===== src/rtl/loader_pkg.sv =====
// rtl/loader_pkg.sv - shared types and constants for the boot-time program loader
package loader_pkg;

  localparam int LOADER_ADDR_W = 8;
  localparam int LOADER_DATA_W = 8;

  // A LEN byte of zero encodes a full 2^ADDR_W-word image.
  localparam bit LEN_ZERO_MEANS_MAX = 1'b1;

  typedef enum logic [2:0] {
    ST_IDLE,
    ST_LEN,
    ST_DATA,
    ST_CSUM,
    ST_DONE,
    ST_ERROR
  } loader_state_t;

endpackage


===== src/rtl/program_loader.sv =====
// rtl/program_loader.sv - length-prefixed checksummed stream loader into program memory
module program_loader
  import loader_pkg::*;
#(
  parameter int ADDR_W = LOADER_ADDR_W,
  parameter int DATA_W = LOADER_DATA_W
) (
  input  logic              clk,
  input  logic              reset,
  input  logic              start,
  input  logic              in_valid,
  input  logic [DATA_W-1:0] in_data,
  output logic              in_ready,
  output logic              pm_we,
  output logic [ADDR_W-1:0] pm_waddr,
  output logic [DATA_W-1:0] pm_wdata,
  output logic              cpu_hold,
  output logic              load_done,
  output logic              load_err,
  output logic [ADDR_W:0]   byte_count
);

  loader_state_t state, state_next;

  logic [ADDR_W-1:0] addr;
  logic [ADDR_W:0]   remaining;
  logic [DATA_W-1:0] sum;
  logic [DATA_W-1:0] csum_total;
  logic [ADDR_W:0]   len_decoded;
  logic              xfer;
  logic              csum_ok;

  assign xfer       = in_valid && in_ready;
  assign csum_total = sum + in_data;
  assign csum_ok    = (csum_total == '0);

  // LEN of zero stands for the full address space; 256 needs the extra bit.
  assign len_decoded = (LEN_ZERO_MEANS_MAX && (in_data == '0))
                       ? {1'b1, {ADDR_W{1'b0}}}
                       : (ADDR_W+1)'(in_data);

  // State register.
  always_ff @(posedge clk) begin
    if (!reset) begin
      state <= ST_IDLE;
    end else begin
      state <= state_next;
    end
  end

  // Next-state decode; start only matters outside an active load.
  always_comb begin
    state_next = state;
    case (state)
      ST_IDLE:  if (start) state_next = ST_LEN;
      ST_LEN:   if (xfer) state_next = ST_DATA;
      ST_DATA:  if (xfer && (remaining == (ADDR_W+1)'(1))) state_next = ST_CSUM;
      ST_CSUM:  if (xfer) state_next = csum_ok ? ST_DONE : ST_ERROR;
      ST_DONE:  if (start) state_next = ST_LEN;
      ST_ERROR: if (start) state_next = ST_LEN;
      default:  state_next = ST_IDLE;
    endcase
  end

  // Datapath, write port and status flags, all registered.
  always_ff @(posedge clk) begin
    if (!reset) begin
      in_ready   <= 1'b0;
      pm_we      <= 1'b0;
      pm_waddr   <= '0;
      pm_wdata   <= '0;
      cpu_hold   <= 1'b1;
      load_done  <= 1'b0;
      load_err   <= 1'b0;
      byte_count <= '0;
      addr       <= '0;
      remaining  <= '0;
      sum        <= '0;
    end else begin
      in_ready <= (state_next == ST_LEN) || (state_next == ST_DATA) ||
                  (state_next == ST_CSUM);
      pm_we    <= 1'b0;

      // A new load re-holds the core and forgets the previous verdict.
      if ((state_next == ST_LEN) && (state != ST_LEN)) begin
        cpu_hold  <= 1'b1;
        load_done <= 1'b0;
        load_err  <= 1'b0;
      end

      case (state)
        ST_LEN: begin
          if (xfer) begin
            remaining  <= len_decoded;
            sum        <= '0;
            addr       <= '0;
            byte_count <= '0;
          end
        end
        ST_DATA: begin
          if (xfer) begin
            pm_we      <= 1'b1;
            pm_waddr   <= addr;
            pm_wdata   <= in_data;
            // Wraps to 0 after the 0xFF write of a full image; never used.
            addr       <= addr + 1'b1;
            sum        <= csum_total;
            byte_count <= byte_count + 1'b1;
            remaining  <= remaining - 1'b1;
          end
        end
        ST_CSUM: begin
          if (xfer) begin
            load_done <= csum_ok;
            load_err  <= !csum_ok;
            cpu_hold  <= !csum_ok;
          end
        end
        default: ;
      endcase
    end
  end

endmodule


===== config.mk =====
export PLATFORM = ihp-sg13g2
export DESIGN_NAME = program_loader
export DESIGN_NICKNAME = d
export VERILOG_FILES = /design/src/rtl/loader_pkg.sv /design/src/rtl/program_loader.sv
export SDC_FILE = /design/constraint.sdc
export NUM_CORES = 1
export LEC_CHECK = 0
export BUFFER_PORTS_ARGS = -buffer_cell sg13g2_buf_1
export CAP_MARGIN = 20
export CORE_ASPECT_RATIO = 0.9
export CORE_MARGIN = 30
export CORE_UTILIZATION = 30
export CTS_BUF_LIST = sg13g2_buf_8
export DETAILED_ROUTE_END_ITERATION = 8
export PLACE_DENSITY = 0.48
export SYNTH_ARGS = -nofsm -noshare
export SYNTH_HDL_FRONTEND = slang
export SYNTH_SLANG_ARGS = --single-unit
export TNS_END_PERCENT = 10

===== constraint.sdc =====
create_clock -name clk -period 1.6 [get_ports clk]
set_clock_uncertainty 0.05 [all_clocks]
set_input_delay 0.32 -clock clk [delete_from_list [all_inputs] [get_ports clk]]
set_output_delay 0.32 -clock clk [all_outputs]
set_load 0.02 [all_outputs]

[Yosys cells after proc, flatten, opt, wreduce, memory -nomap -nowiden]
Cells that the tools add are included.
Storage, ports and cells
  bits in registers: 58
  bits of input ports: 12
  output and inout port bits: 30
  word-level logic and storage cells: 70
Cells by class
  add/subtract/negate cells: 4
  equal/unequal tests: 12
  muxes and demuxes: 28
  reductions and logical operators: 14
Operators with widths (number)
  $mux W9: 5
  $pmux W9 S2: 2
  $pmux W8 S2: 2
  $mux W8: 3
  $logic_not A8 Y1: 2
  $eq A3 B2 Y1 const B: 4
  $mux W3: 4
  $pmux W3 S4: 1
  $mux W1: 11
  $add A9 B1 Y9 const B: 1
  $eq A9 B1 Y1 const B: 1
  $sub A9 B1 Y9 const B: 1
  $add A8 B1 Y8 const B: 1
  $add A8 B8 Y8: 1
  $eq A3 B1 Y1 const B: 2
  $eq A3 B3 Y1 const B: 2
  $ne A2 B2 Y1 const B: 2
  $reduce_and A2 Y1: 2
  $logic_and A1 B1 Y1: 3
  $logic_not A3 Y1: 1
  $ne A3 B1 Y1 const B: 1
  $reduce_and A3 Y1: 1
  $reduce_or A3 Y1: 1
  $logic_or A1 B1 Y1: 2
  2 further kinds: 2

[Depth between registers and ports, before layout]
Gate-level depths: netlist of run 1.
  depth after elaboration: 10
  mapped depth: 9
  depth with buffers taken out: 8

[Least setup slack after synthesis of run 1]
OpenSTA, ideal clock, no wires.
  kind: in2reg
  from: input in_data[1]
  to: register load_done
  library setup time: 0.117 ns
  arrival time: 1.392 ns
  required time: 1.433 ns
  path slack: 0.041 ns
  stages: 9
  path buffers: 1
  cell sequence: buf_2 > and2_1 > a221oi_1 > nor3_2 > o21ai_1 > a22oi_1 > xnor2_1 > nor4_2 > a21o_1
Between the ends
  cells in the longest elaborated chain, start to end: 10
Ends and longest elaborated chain
  start, declared: line program_loader.sv:12  | input logic [DATA_W-1:0] in_data,
  $add A8 B8 Y8 (*): line program_loader.sv:34  | assign csum_total = sum + in_data;
  $logic_not A8 Y1 (*): line program_loader.sv:35  | assign csum_ok = (csum_total == '0);
  $mux W1: line program_loader.sv:58  | ST_CSUM: if (xfer) state_next = csum_ok ? ST_DONE : ST_ERROR;
  $mux W3: line program_loader.sv:58
  $pmux W3 S4: line program_loader.sv:54  | case (state)
  $eq A3 B1 Y1: line program_loader.sv:85  | if ((state_next == ST_LEN) && (state != ST_LEN)) begin
  $logic_and A1 B1 Y1: line program_loader.sv:85
  $mux W1: line program_loader.sv:85
  $mux W1: line program_loader.sv:113  | if (xfer) begin
  $mux W1 (*): line program_loader.sv:91  | case (state)
  end signal, assigned: line program_loader.sv:114  | load_done <= csum_ok;
  end, declared: line program_loader.sv:18  | output logic load_done,
Mark *: on every way between the ends. The rest lies on a longest branch, timed or not.
A chain may end at the register's enable or synchronous reset.

[Worst setup path after layout of run 1]
  from: register sum[1]
  to: register load_done
Between the ends
  cells in the longest elaborated chain, start to end: 10
Ends and longest elaborated chain
  start, declared: line program_loader.sv:27  | logic [DATA_W-1:0] sum;
  start signal, assigned: line program_loader.sv:107  | sum <= csum_total;
  $add A8 B8 Y8 (*): line program_loader.sv:34
  $logic_not A8 Y1 (*): line program_loader.sv:35
  $mux W1: line program_loader.sv:58
  $mux W3: line program_loader.sv:58
  $pmux W3 S4: line program_loader.sv:54
  $eq A3 B1 Y1: line program_loader.sv:85
  $logic_and A1 B1 Y1: line program_loader.sv:85
  $mux W1: line program_loader.sv:85
  $mux W1: line program_loader.sv:113
  $mux W1 (*): line program_loader.sv:91
Marked as above.

==> results.txt, run 1 <==
register area share after synthesis: 47.87%
TAP cells: 0
CTS clock-pin slew for the worst setup and hold paths: 0.03 ns
post-synthesis cell area: 0.005937 mm²
Placeable Area: 0.01956 mm²
worst reg2reg setup slack: 0.05 ns
Startpoint Class: flip-flop
IO Port Bufs: 41
top cells by area, synth: dfrbpq_1 (48%), nor2_1 (7.3%), nand2_1 (7.1%)
initial antenna violation count: 0
WL/cell: 23.15 µm
ratio of final minimum period to clock period: 97.02%
Critical Path Source: sum[1]
fmax: 0.6442 GHz
max-fanout violation count: 1
YS warnings: 1
fill count: 1312
Num CTS Buffers: 17
grt ovf: 0
Synth area leader: dfrbpq_1
DR vias: 3040
power per cell area: 457.1 mW/mm²
Mapped Cells: 391
Compound-Gate Fraction of Synth Area: 14.91%
Die Y: 193.5 µm
vias in the first global route: 3142
worst skew pair latency: 0.23 ns
r2r worst-path depth: 9
crit path to: load_done
Die Area: 0.04029 mm²
worst-case clock buffer depth: 2
WP data required: 1.66 ns
Die Wd: 208.3 µm
CTS sink cnt: 58
GPL Wtd Cong: 0.4942
Sw Share: 17.00%
fin. max-slew vios: 0
Metal3 routed WL: 5.723 mm
Post-synth top flop: dfrbpq_1
worst min-delay path class: flip-flop to flip-flop
top cell type's share of synthesized area: 47.87%
vias per std cell: 5.458
sw power: 576.2 µW
count leader, synth: nor2_1
Iter 0 DRT Violations: 124
cell-internal power: 2813 µW
post-synthesis simple-gate area fraction: 25.25%
wirelength, routed: 12.89 mm
placed standard-cell area: 0.006926 mm²
H-tree levels: 4
WL Metal2: 6.951 mm
post-route antenna net violation count: 0
hold_buf cts: 0
worst reg2reg endpoint: load_done
Slew headroom: 89.93%
RSZ-0062 raised after global routing: true
critical path class: flip-flop to flip-flop
Final nets: 565
post-route design area: 0.007415 mm²
Comb power frac: 5.1%
diodes inserted: 0
CP Max Fanout: 6
Final Hold Vio Count: 0
Critical Path End Type: flip-flop
top cells by count, synth: nor2_1 (60), dfrbpq_1 (58), nand2_1 (58)
Final min period: 1.552 ns
Layout Area Growth over Synthesis: 24.91%
Mapped Avg Cell Area: 15.18 µm²
post-synthesis xor/xnor area fraction: 6.358%
flop and latch count out of synthesis: 58
pin count of the biggest net entering global routing: 17
FF-to-FF Start: sum[1]
final setup vio count: 0
Overall Global Routing Usage: 4.484%
Hold WS: 0.2453 ns
share of layout cells above drive strength 1: 5.925%
Leak: 0.7744 µW
arrival time worst endpoint: 1.61 ns
Top-Level Pins: 42
worst-margin pin slew: 0.2525 ns
Reg power frac: 58.4%
failing checks: max-fanout violations
largest family of logic cells by synthesized area: simple AND/OR/NAND/NOR gates
synth unique cells: 33
CTS tree: done
initial core utilization: 30.35%
# rows: 35
setup TNS: 0 ns
DRC Markers: 0
MaxCap Viol Count: 0
drt first pass iters: 4
HPWL Detailed: 10.17 mm
Max VDD drop: 7829 µV
multiplexer share of the synthesized area: 1.528%
root buffer cell: buf_8
Clock Power Share: 36.4%
outcome: finished, violations left
Metal4 wire len: 217 µm
first-pass GRT wire length: 20.35 mm
[registers in the layout, indices dropped and copies added (netlist names)]
name / count
cpu_hold: 1
sum: 8
state: 3
load_err: 1
addr: 8
pm_wdata: 8
pm_we: 1
load_done: 1
remaining: 9
in_ready: 1
pm_waddr: 8
byte_count: 9
[metrics by stage]
stage                     power [µW]  instances  utilization [%]  worst slack (ns)
final                           3390        557            37.91           0.04760
after global routing            3511        557            37.91          -0.07723
after CTS                       3423        552            37.67          0.004985
after detailed placement        2169        528            35.41           -0.1525
after global placement          2169        528            35.41           -0.1552
after floorplan                 2110        448                -           0.04138
[layout make-up]
class	count	area, µm²	share of cell area [%]
Multi-Input combinational cell	301	2863	38.61
Tie cell	58	420.9	5.677
Timing Repair Buffer	108	805.6	10.86
Sequential cell	58	2843	38.34
Inverter	9	48.99	0.6606
Clock buffer	17	401.0	5.407
Clock inverter	6	32.66	0.4404
[layer usage]
layer | GRT usage, % | share of wire [%]
Metal2 | 10.80 | 54
Metal3 | 7.416 | 44
Metal4 | 0.08887 | 1.7
Metal5 | 0 | 0
[how the worst min path moves through the flow]
stage | from | endpoint | cells after the start
finish | pm_wdata[2] | pm_wdata[2] | 2
global route | pm_wdata[3] | pm_wdata[3] | 2
CTS | pm_wdata[7] | pm_wdata[7] | 2
detailed placement | pm_wdata[7] | pm_wdata[7] | 2
global placement | pm_wdata[7] | pm_wdata[7] | 2
floorplan | addr[3] | pm_waddr[3] | 2
[logic make-up (layout without fill, tap and decap cells)]
kind of cell / count (synthesis) / in the layout
other cells: 1 / 58
buf+inv: 31 / 140
xor+xnor: 26 / 26
mux: 5 / 5
simple gates: 179 / 179
flops: 58 / 58
compound gates: 91 / 91
[cell usage in the layout, fill, tap and decap left out, drive strengths merged]
master,Yosys,routed
nand2b,3,3
nand4,7,7
nor3,10,10
or2,3,3
nand2,58,58
a21oi,39,39
and2,4,4
buf,22,125
nor4,5,5
a21o,4,4
dfrbpq,58,58
tiehi,1,58
xor2,14,14
nor2,61,61
nand3b,3,3
or3,2,2
and3,3,3
a22oi,16,16
mux2,5,5
nor2b,6,6
inv,9,15
or4,1,1
xnor2,12,12
nand3,12,12
o21ai,29,29
a221oi,3,3
and4,1,1
[critical path, stage by stage, from the launching register on]
cell,delay [ns]
dfrbpq_2,0.20
or2_1,0.11
a221oi_1,0.14
buf_2,0.13
nor3_2,0.05
o21ai_1,0.15
a22oi_1,0.15
xnor2_1,0.16
nor4_2,0.16
a21o_1,0.14
[power groups by stage]
stage          Combinational [µW]  Sequential, µW  Clock [µW]
2_1_floorplan                 111            2000           0
3_3_place_gp                  171            2000           0
3_5_place_dp                  171            2000           0
4_1_cts                       173            1980        1270
5_1_grt                       198            1980        1330
6_report                      174            1980        1230
[what timing repair did]
action	in CTS	in global routing
endpoints found under the setup margin	1	6
gates resized for setup	1	2
pin swaps	4	7
gates cloned	0	0
setup buffers	1	5
Note: power is estimated with default switching activity, not from simulation.
==> run 2, diff against run 1 <==
- CELL_PAD_IN_SITES_DETAIL_PLACEMENT: default -> 1
- CELL_PAD_IN_SITES_GLOBAL_PLACEMENT: default -> 1
- CORE_ASPECT_RATIO: 0.9 -> default
- CTS_BUF_LIST: sg13g2_buf_8 -> sg13g2_buf_4
- PLACE_DENSITY: 0.48 -> 0.58
==> results.txt, run 2 (same netlist as run 1, synthesis figures left out) <==
sw power: 507.6 µW (-12%)
Max VDD drop: 2693 µV (-66%)
Final min period: 1.517 ns (-0.03554 ns)
Die Area: 0.04027 mm² (about the same)
cell-internal power: 2424 µW (-14%)
Iter 0 DRT Violations: 142 (+15%)
CP Cell Sequence: or2_1, a221oi_1, buf_2, nor3_2, buf_1, o21ai_1, a22oi_1, xnor2_1, nor4_2, a21o_1
most common cell after layout, fill and taps aside: buf_1
pin count of the biggest net entering global routing: 17 (unchanged)
H-tree levels: 4 (unchanged)
FF-to-FF Start: sum[1]
wirelength, routed: 13.83 mm (+7.3%)
Sw Share: 17.31% (+0.31 points)
initial antenna violation count: 0 (unchanged)
Top-Level Pins: 42 (unchanged)
fmax: 0.6593 GHz (+2.3%)
final setup vio count: 0 (unchanged)
worst reg2reg endpoint: load_done
r2r worst-path depth: 10 (+1)
Overall Global Routing Usage: 4.793% (+0.31 points)
Worst path slowest cell: dfrbpq_2
post-route antenna net violation count: 0 (unchanged)
Leak: 0.7401 µW (-4.4%)
grt ovf: 0 (unchanged)
most frequent cells in the layout: buf_1 (99), nor2_1 (60), nand2_1 (58), tiehi (58), dfrbpq_1 (55)
DR vias: 3089 (+1.6%)
fin. max-slew vios: 0 (unchanged)
MaxCap Viol Count: 0 (unchanged)
worst reg2reg setup slack: 0.08 ns (+0.04 ns)
initial core utilization: 30.29% (-0.067 points)
DRC Markers: 0 (unchanged)
GPL Wtd Cong: 0.4949 (+0.14%)
critical path class: flip-flop to flip-flop
failing checks: max-fanout violations
CTS clock-pin slew for the worst setup and hold paths: 0.04 ns (about the same)
CTS tree: done
CP Max Fanout: 6 (unchanged)
worst skew pair latency: 0.29 ns (+0.06 ns)
worst-case clock buffer depth: 2 (unchanged)
share of layout cells above drive strength 1: 6.952% (+1.0 points)
Largest regs: byte_count (9), remaining (9)
first-pass GRT wire length: 21.61 mm (+6.2%)
worst hold path cell count: 3 (+1)
drt first pass iters: 4 (unchanged)
Final nets: 569 (+0.71%)
Placeable Area: 0.01960 mm² (+0.22%)
# rows: 37 (+5.7%)
ratio of final minimum period to clock period: 94.80% (-2.2 points)
Critical Path End Type: flip-flop
Die Wd: 200.7 µm (-3.7%)
Total Power: 2932 µW (-13%)
root buffer cell: buf_4
WL Metal2: 7.694 mm (+11%)
Die Y: 200.7 µm (+3.7%)
Final Hold Vio Count: 0 (unchanged)
worst min-delay path class: input pin to flip-flop
WL/cell: 24.65 µm (+6.5%)
Num CTS Buffers: 17 (unchanged)
Slew headroom: 90.57% (+0.64 points)
Reg power frac: 67.4% (+9.0 points)
arrival time worst endpoint: 1.64 ns (+0.03 ns)
Layout Area Growth over Synthesis: 23.44%
Comb power frac: 6.2% (+1.1 points)
Hold EP: pm_wdata[5]
origin of the worst min-delay path: in_data[5]
vias in the first global route: 3289 (+4.7%)
diodes inserted: 0 (unchanged)
final core occ: 37.38% (-0.53 points)
IO Port Bufs: 41 (unchanged)
WP data required: 1.72 ns (+0.06 ns)
RSZ-0062 raised after global routing: true
crit-path max cell delay: 0.20 ns (about the same)
setup ws final: 0.08314 ns (+0.03554 ns)
TAP cells: 0 (unchanged)
placed standard-cell area: 0.006985 mm² (+0.86%)
Startpoint Class: flip-flop
power per cell area: 400.1 mW/mm² (-12%)
Metal3 routed WL: 5.978 mm (+4.5%)
outcome: finished, violations left
vias per std cell: 5.506 (+0.89%)
Clock Power Share: 26.5% (-9.9 points)
pre-CTS setup slack: -0.1303 ns (+0.02224 ns)
worst-margin pin slew: 0.2365 ns (-0.01599 ns)
post-route design area: 0.007328 mm² (-1.2%)
HPWL Detailed: 10.85 mm (+6.6%)
max-fanout violation count: 1 (unchanged)
setup TNS: 0 ns (unchanged)
CTS sink cnt: 58 (unchanged)
Metal4 wire len: 153 µm (-29%)
[run 2: changes by cell type in the layout (fill, tap and decap cells not counted)]
cell,before,now
nor3_1,8,7
buf_4,1,20
dfrbpq_2,1,3
a21oi_1,37,38
buf_2,8,9
dfrbpq_1,57,55
nor3_2,2,3
buf_8,17,1
a21oi_2,2,1
[run 2: power groups by stage]
stage | Clock [µW] | Sequential (µW) | Combinational (µW)
floorplan | 0 | 2000 | 111
global placement | 0 | 2000 | 176
detailed placement | 0 | 2000 | 179
CTS | 822 | 1970 | 180
global route | 882 | 1970 | 205
finish | 777 | 1970 | 181
[run 2: final cells by class]
cell class | count | area [µm²]
repair buffers | 112 | 867.3
clock inverters | 6 | 32.66
tie cells | 58 | 420.9
inverters | 9 | 48.99
clock buffers | 17 | 246.8
flip-flops and latches | 58 | 2847
fillers | 1454 | 12270
multi-input cells | 301 | 2865
[run 2: per-layer routing]
metal / track usage, % / share of wire, %
Metal5: 0 / 0
Metal4: 0 / 1.1
Metal3: 7.666 / 43
Metal2: 11.96 / 56
[run 2: worst max-delay path by stage]
stage	from	endpoint	slack, ns	depth (start not counted)
4_1_cts	sum[1]	load_done	0.03	8
3_5_place_dp	in_data[1]	load_done	-0.13	10
3_3_place_gp	in_data[1]	load_done	-0.08	9
6_report	sum[1]	load_done	0.08	10
2_1_floorplan	in_data[1]	load_done	0.04	9
5_1_grt	sum[1]	load_done	-0.02	10
[run 2: worst max-delay path: cells and delay by family, from the launching register on]
| kind | cells | cell delay (ns) |
|---|---|---|
| simple gates | 3 | 0.30 |
| buf+inv | 2 | 0.19 |
| compound gates | 4 | 0.50 |
| xor+xnor | 1 | 0.14 |
| flops | 1 | 0.20 |
[run 2: timing repair]
action                                  in CTS  in global routing
hold buffers                                 0                  0
gates resized for setup                      0                  5
setup buffers                                0                  7
endpoints found under the setup margin       0                  7
[run 2: metrics by stage]
stage	std cells	hold WS, ns
2_1_floorplan	448	0.2232
3_3_place_gp	532	0.2327
3_5_place_dp	532	0.2385
4_1_cts	555	0.1769
5_1_grt	561	0.1784
6_report	561	0.1971
==> run 3, diff against run 2 <==
- CELL_PAD_IN_SITES_DETAIL_PLACEMENT: 1 -> default
- CELL_PAD_IN_SITES_GLOBAL_PLACEMENT: 1 -> default
- PLACE_DENSITY: 0.58 -> 0.48
==> results.txt, run 3 (same netlist as run 1, synthesis figures left out) <==
diodes inserted: 0 (unchanged)
fin. max-slew vios: 0 (unchanged)
Largest regs: byte_count (9), remaining (9)
crit-path max cell delay: 0.20 ns (about the same)
final core occ: 37.14% (-0.24 points)
drt first pass iters: 6 (+2)
Top-Level Pins: 42 (unchanged)
MaxCap Viol Count: 0 (unchanged)
first-pass GRT wire length: 20.14 mm (-6.8%)
GRT Metal3 Usage: 7.215% (-0.45 points)
Die Area: 0.04027 mm² (unchanged)
worst reg2reg setup slack: 0.07 ns (about the same)
Die Wd: 200.7 µm (unchanged)
fill count: 1320 (-9.2%)
origin of the worst min-delay path: start
CP Max Fanout: 4 (-2)
dpl cells: 533 (+0.19%)
TAP cells: 0 (unchanged)
post-route antenna net violation count: 0 (unchanged)
GR peak layer: Metal2
WL/cell: 22.74 µm (-7.7%)
worst hold path cell count: 4 (+1)
worst min-delay path class: input pin to flip-flop
arrival time worst endpoint: 1.65 ns (about the same)
Slew headroom: 91.02% (+0.45 points)
DRC Markers: 0 (unchanged)
Metal4 GRT Util: 0% (unchanged)
CTS tree: done
CP Cell Sequence: and2_1, a221oi_1, buf_2, nor3_2, o21ai_1, a22oi_1, xnor2_1, nor4_2, a21o_1
pin count of the biggest net entering global routing: 17 (unchanged)
critical path class: flip-flop to flip-flop
max-fanout violation count: 1 (unchanged)
Final Hold Vio Count: 0 (unchanged)
Num CTS Buffers: 17 (unchanged)
Critical Path End Type: flip-flop
Iter 0 DRT Violations: 130 (-8.5%)
initial core utilization: 30.29% (unchanged)
Hold WS: 0.2124 ns (+0.01527 ns)
vias per std cell: 5.403 (-1.9%)
Die Y: 200.7 µm (unchanged)
Overall Global Routing Usage: 4.443% (-0.35 points)
CTS clock-pin slew for the worst setup and hold paths: 0.04 ns (about the same)
ratio of final minimum period to clock period: 95.61% (+0.81 points)
failing checks: max-fanout violations
Placeable Area: 0.01960 mm² (unchanged)
Critical Path Stages: 9 (-1)
most common cell after layout, fill and taps aside: buf_1
Worst path slowest cell: dfrbpq_2
HPWL Detailed: 10.07 mm (-7.2%)
Leak: 0.7821 µW (+5.7%)
wirelength, routed: 12.69 mm (-8.2%)
power per cell area: 400.6 mW/mm² (+0.11%)
Metal2 usage: 10.95% (-1.0 points)
DR vias: 3015 (-2.4%)
Final min period: 1.530 ns (+0.01293 ns)
Hold EP: state[2]
# rows: 37 (unchanged)
post-route design area: 0.007281 mm² (-0.64%)
CTS sink cnt: 58 (unchanged)
placed standard-cell area: 0.006967 mm² (-0.26%)
share of layout cells above drive strength 1: 6.452% (-0.50 points)
outcome: finished, violations left
WP data required: 1.72 ns (about the same)
H-tree levels: 4 (unchanged)
Layout Area Growth over Synthesis: 22.65%
final setup vio count: 0 (unchanged)
Layout Cells excl Fill: 558 (-0.53%)
worst path bufs/invs: 1 (-1)
Max VDD drop: 8065 µV (+200%)
Final nets: 566 (-0.53%)
initial antenna violation count: 0 (unchanged)
worst skew pair latency: 0.28 ns (about the same)
vias in the first global route: 3153 (-4.1%)
GPL Wtd Cong: 0.4810 (-2.8%)
Total Power: 2917 µW (-0.54%)
IO Port Bufs: 41 (unchanged)
fmax: 0.6537 GHz (-0.85%)
root buffer cell: buf_4
worst-case clock buffer depth: 2 (unchanged)
most frequent cells in the layout: buf_1 (99), nor2_1 (60), nand2_1 (58), tiehi (58), dfrbpq_1 (56)
Top delay family on crit path: compound AO/OA/AOI/OAI gates
worst reg2reg endpoint: load_done
worst-margin pin slew: 0.2251 ns (-0.01136 ns)
grt ovf: 0 (unchanged)
hold_buf cts: 0 (unchanged)
Startpoint Class: flip-flop
r2r worst-path depth: 9 (-1)
FF-to-FF Start: sum[0]
RSZ-0062 raised after global routing: true
run 3: cell count changes in the layout (fill, tap and decap cells not counted):
cell | before | now
dfrbpq_1 | 55 | 56
a21oi_2 | 1 | 2
nor3_1 | 7 | 8
nor3_2 | 3 | 2
and3_1 | 3 | 2
buf_4 | 20 | 17
a21oi_1 | 38 | 37
and3_2 | 0 | 1
dfrbpq_2 | 3 | 2
run 3: stage by stage:
step,worst slack [ns],TNS [ns]
after floorplan,0.04138,0
after global placement,-0.1879,-0.9027
after detailed placement,-0.1753,-0.9039
after CTS,0.009450,0
after global routing,-0.03165,-0.06989
final,0.07022,0
run 3: cell type report:
class | count | area [µm²] | share of cell area [%]
inverter | 9 | 48.99 | 0.6728
clock buffer | 17 | 246.8 | 3.389
tie | 58 | 420.9 | 5.781
clock inverter | 6 | 32.66 | 0.4485
timing repair buffer | 109 | 823.7 | 11.31
multi-input combinational | 301 | 2863 | 39.32
sequential | 58 | 2845 | 39.07
run 3: routing by layer:
| metal | share of wire [%] | vias to the layer above | routed length, µm |
|---|---|---|---|
| Metal1 | - | 1660 | - |
| Metal2 | 54 | 1315 | 6909 |
| Metal3 | 44 | 40 | 5635 |
| Metal4 | 1.2 | 0 | 146 |
| Metal5 | 0 | - | 0 |
run 3: worst max path at each step:
stage | slack [ns] | end | from
finish | 0.07 | load_done | sum[0]
global route | -0.03 | load_done | sum[1]
CTS | 0.009 | load_done | sum[1]
detailed placement | -0.18 | load_done | in_data[1]
global placement | -0.19 | load_done | in_data[1]
floorplan | 0.04 | load_done | in_data[1]
run 3: timing repair:
item | CTS | global route
pin swaps | 6 | 9
gates resized for setup | 2 | 6
setup endpoints to repair | 1 | 21
setup buffers | 2 | 0
run 3: tightest hold or removal path, delay by kind of cell:
kind	cells	cell delay, ns
buffers and inverters	1	0.06
AND/OR/NAND/NOR	2	0.06
AO/OA/AOI/OAI	1	0.07
run 3: report_power, final:
part | switching, µW | internal [µW] | total [µW]
sequential | 6.76 | 1970 | 1980
clock | 370 | 396 | 767
combinational | 117 | 57.2 | 174
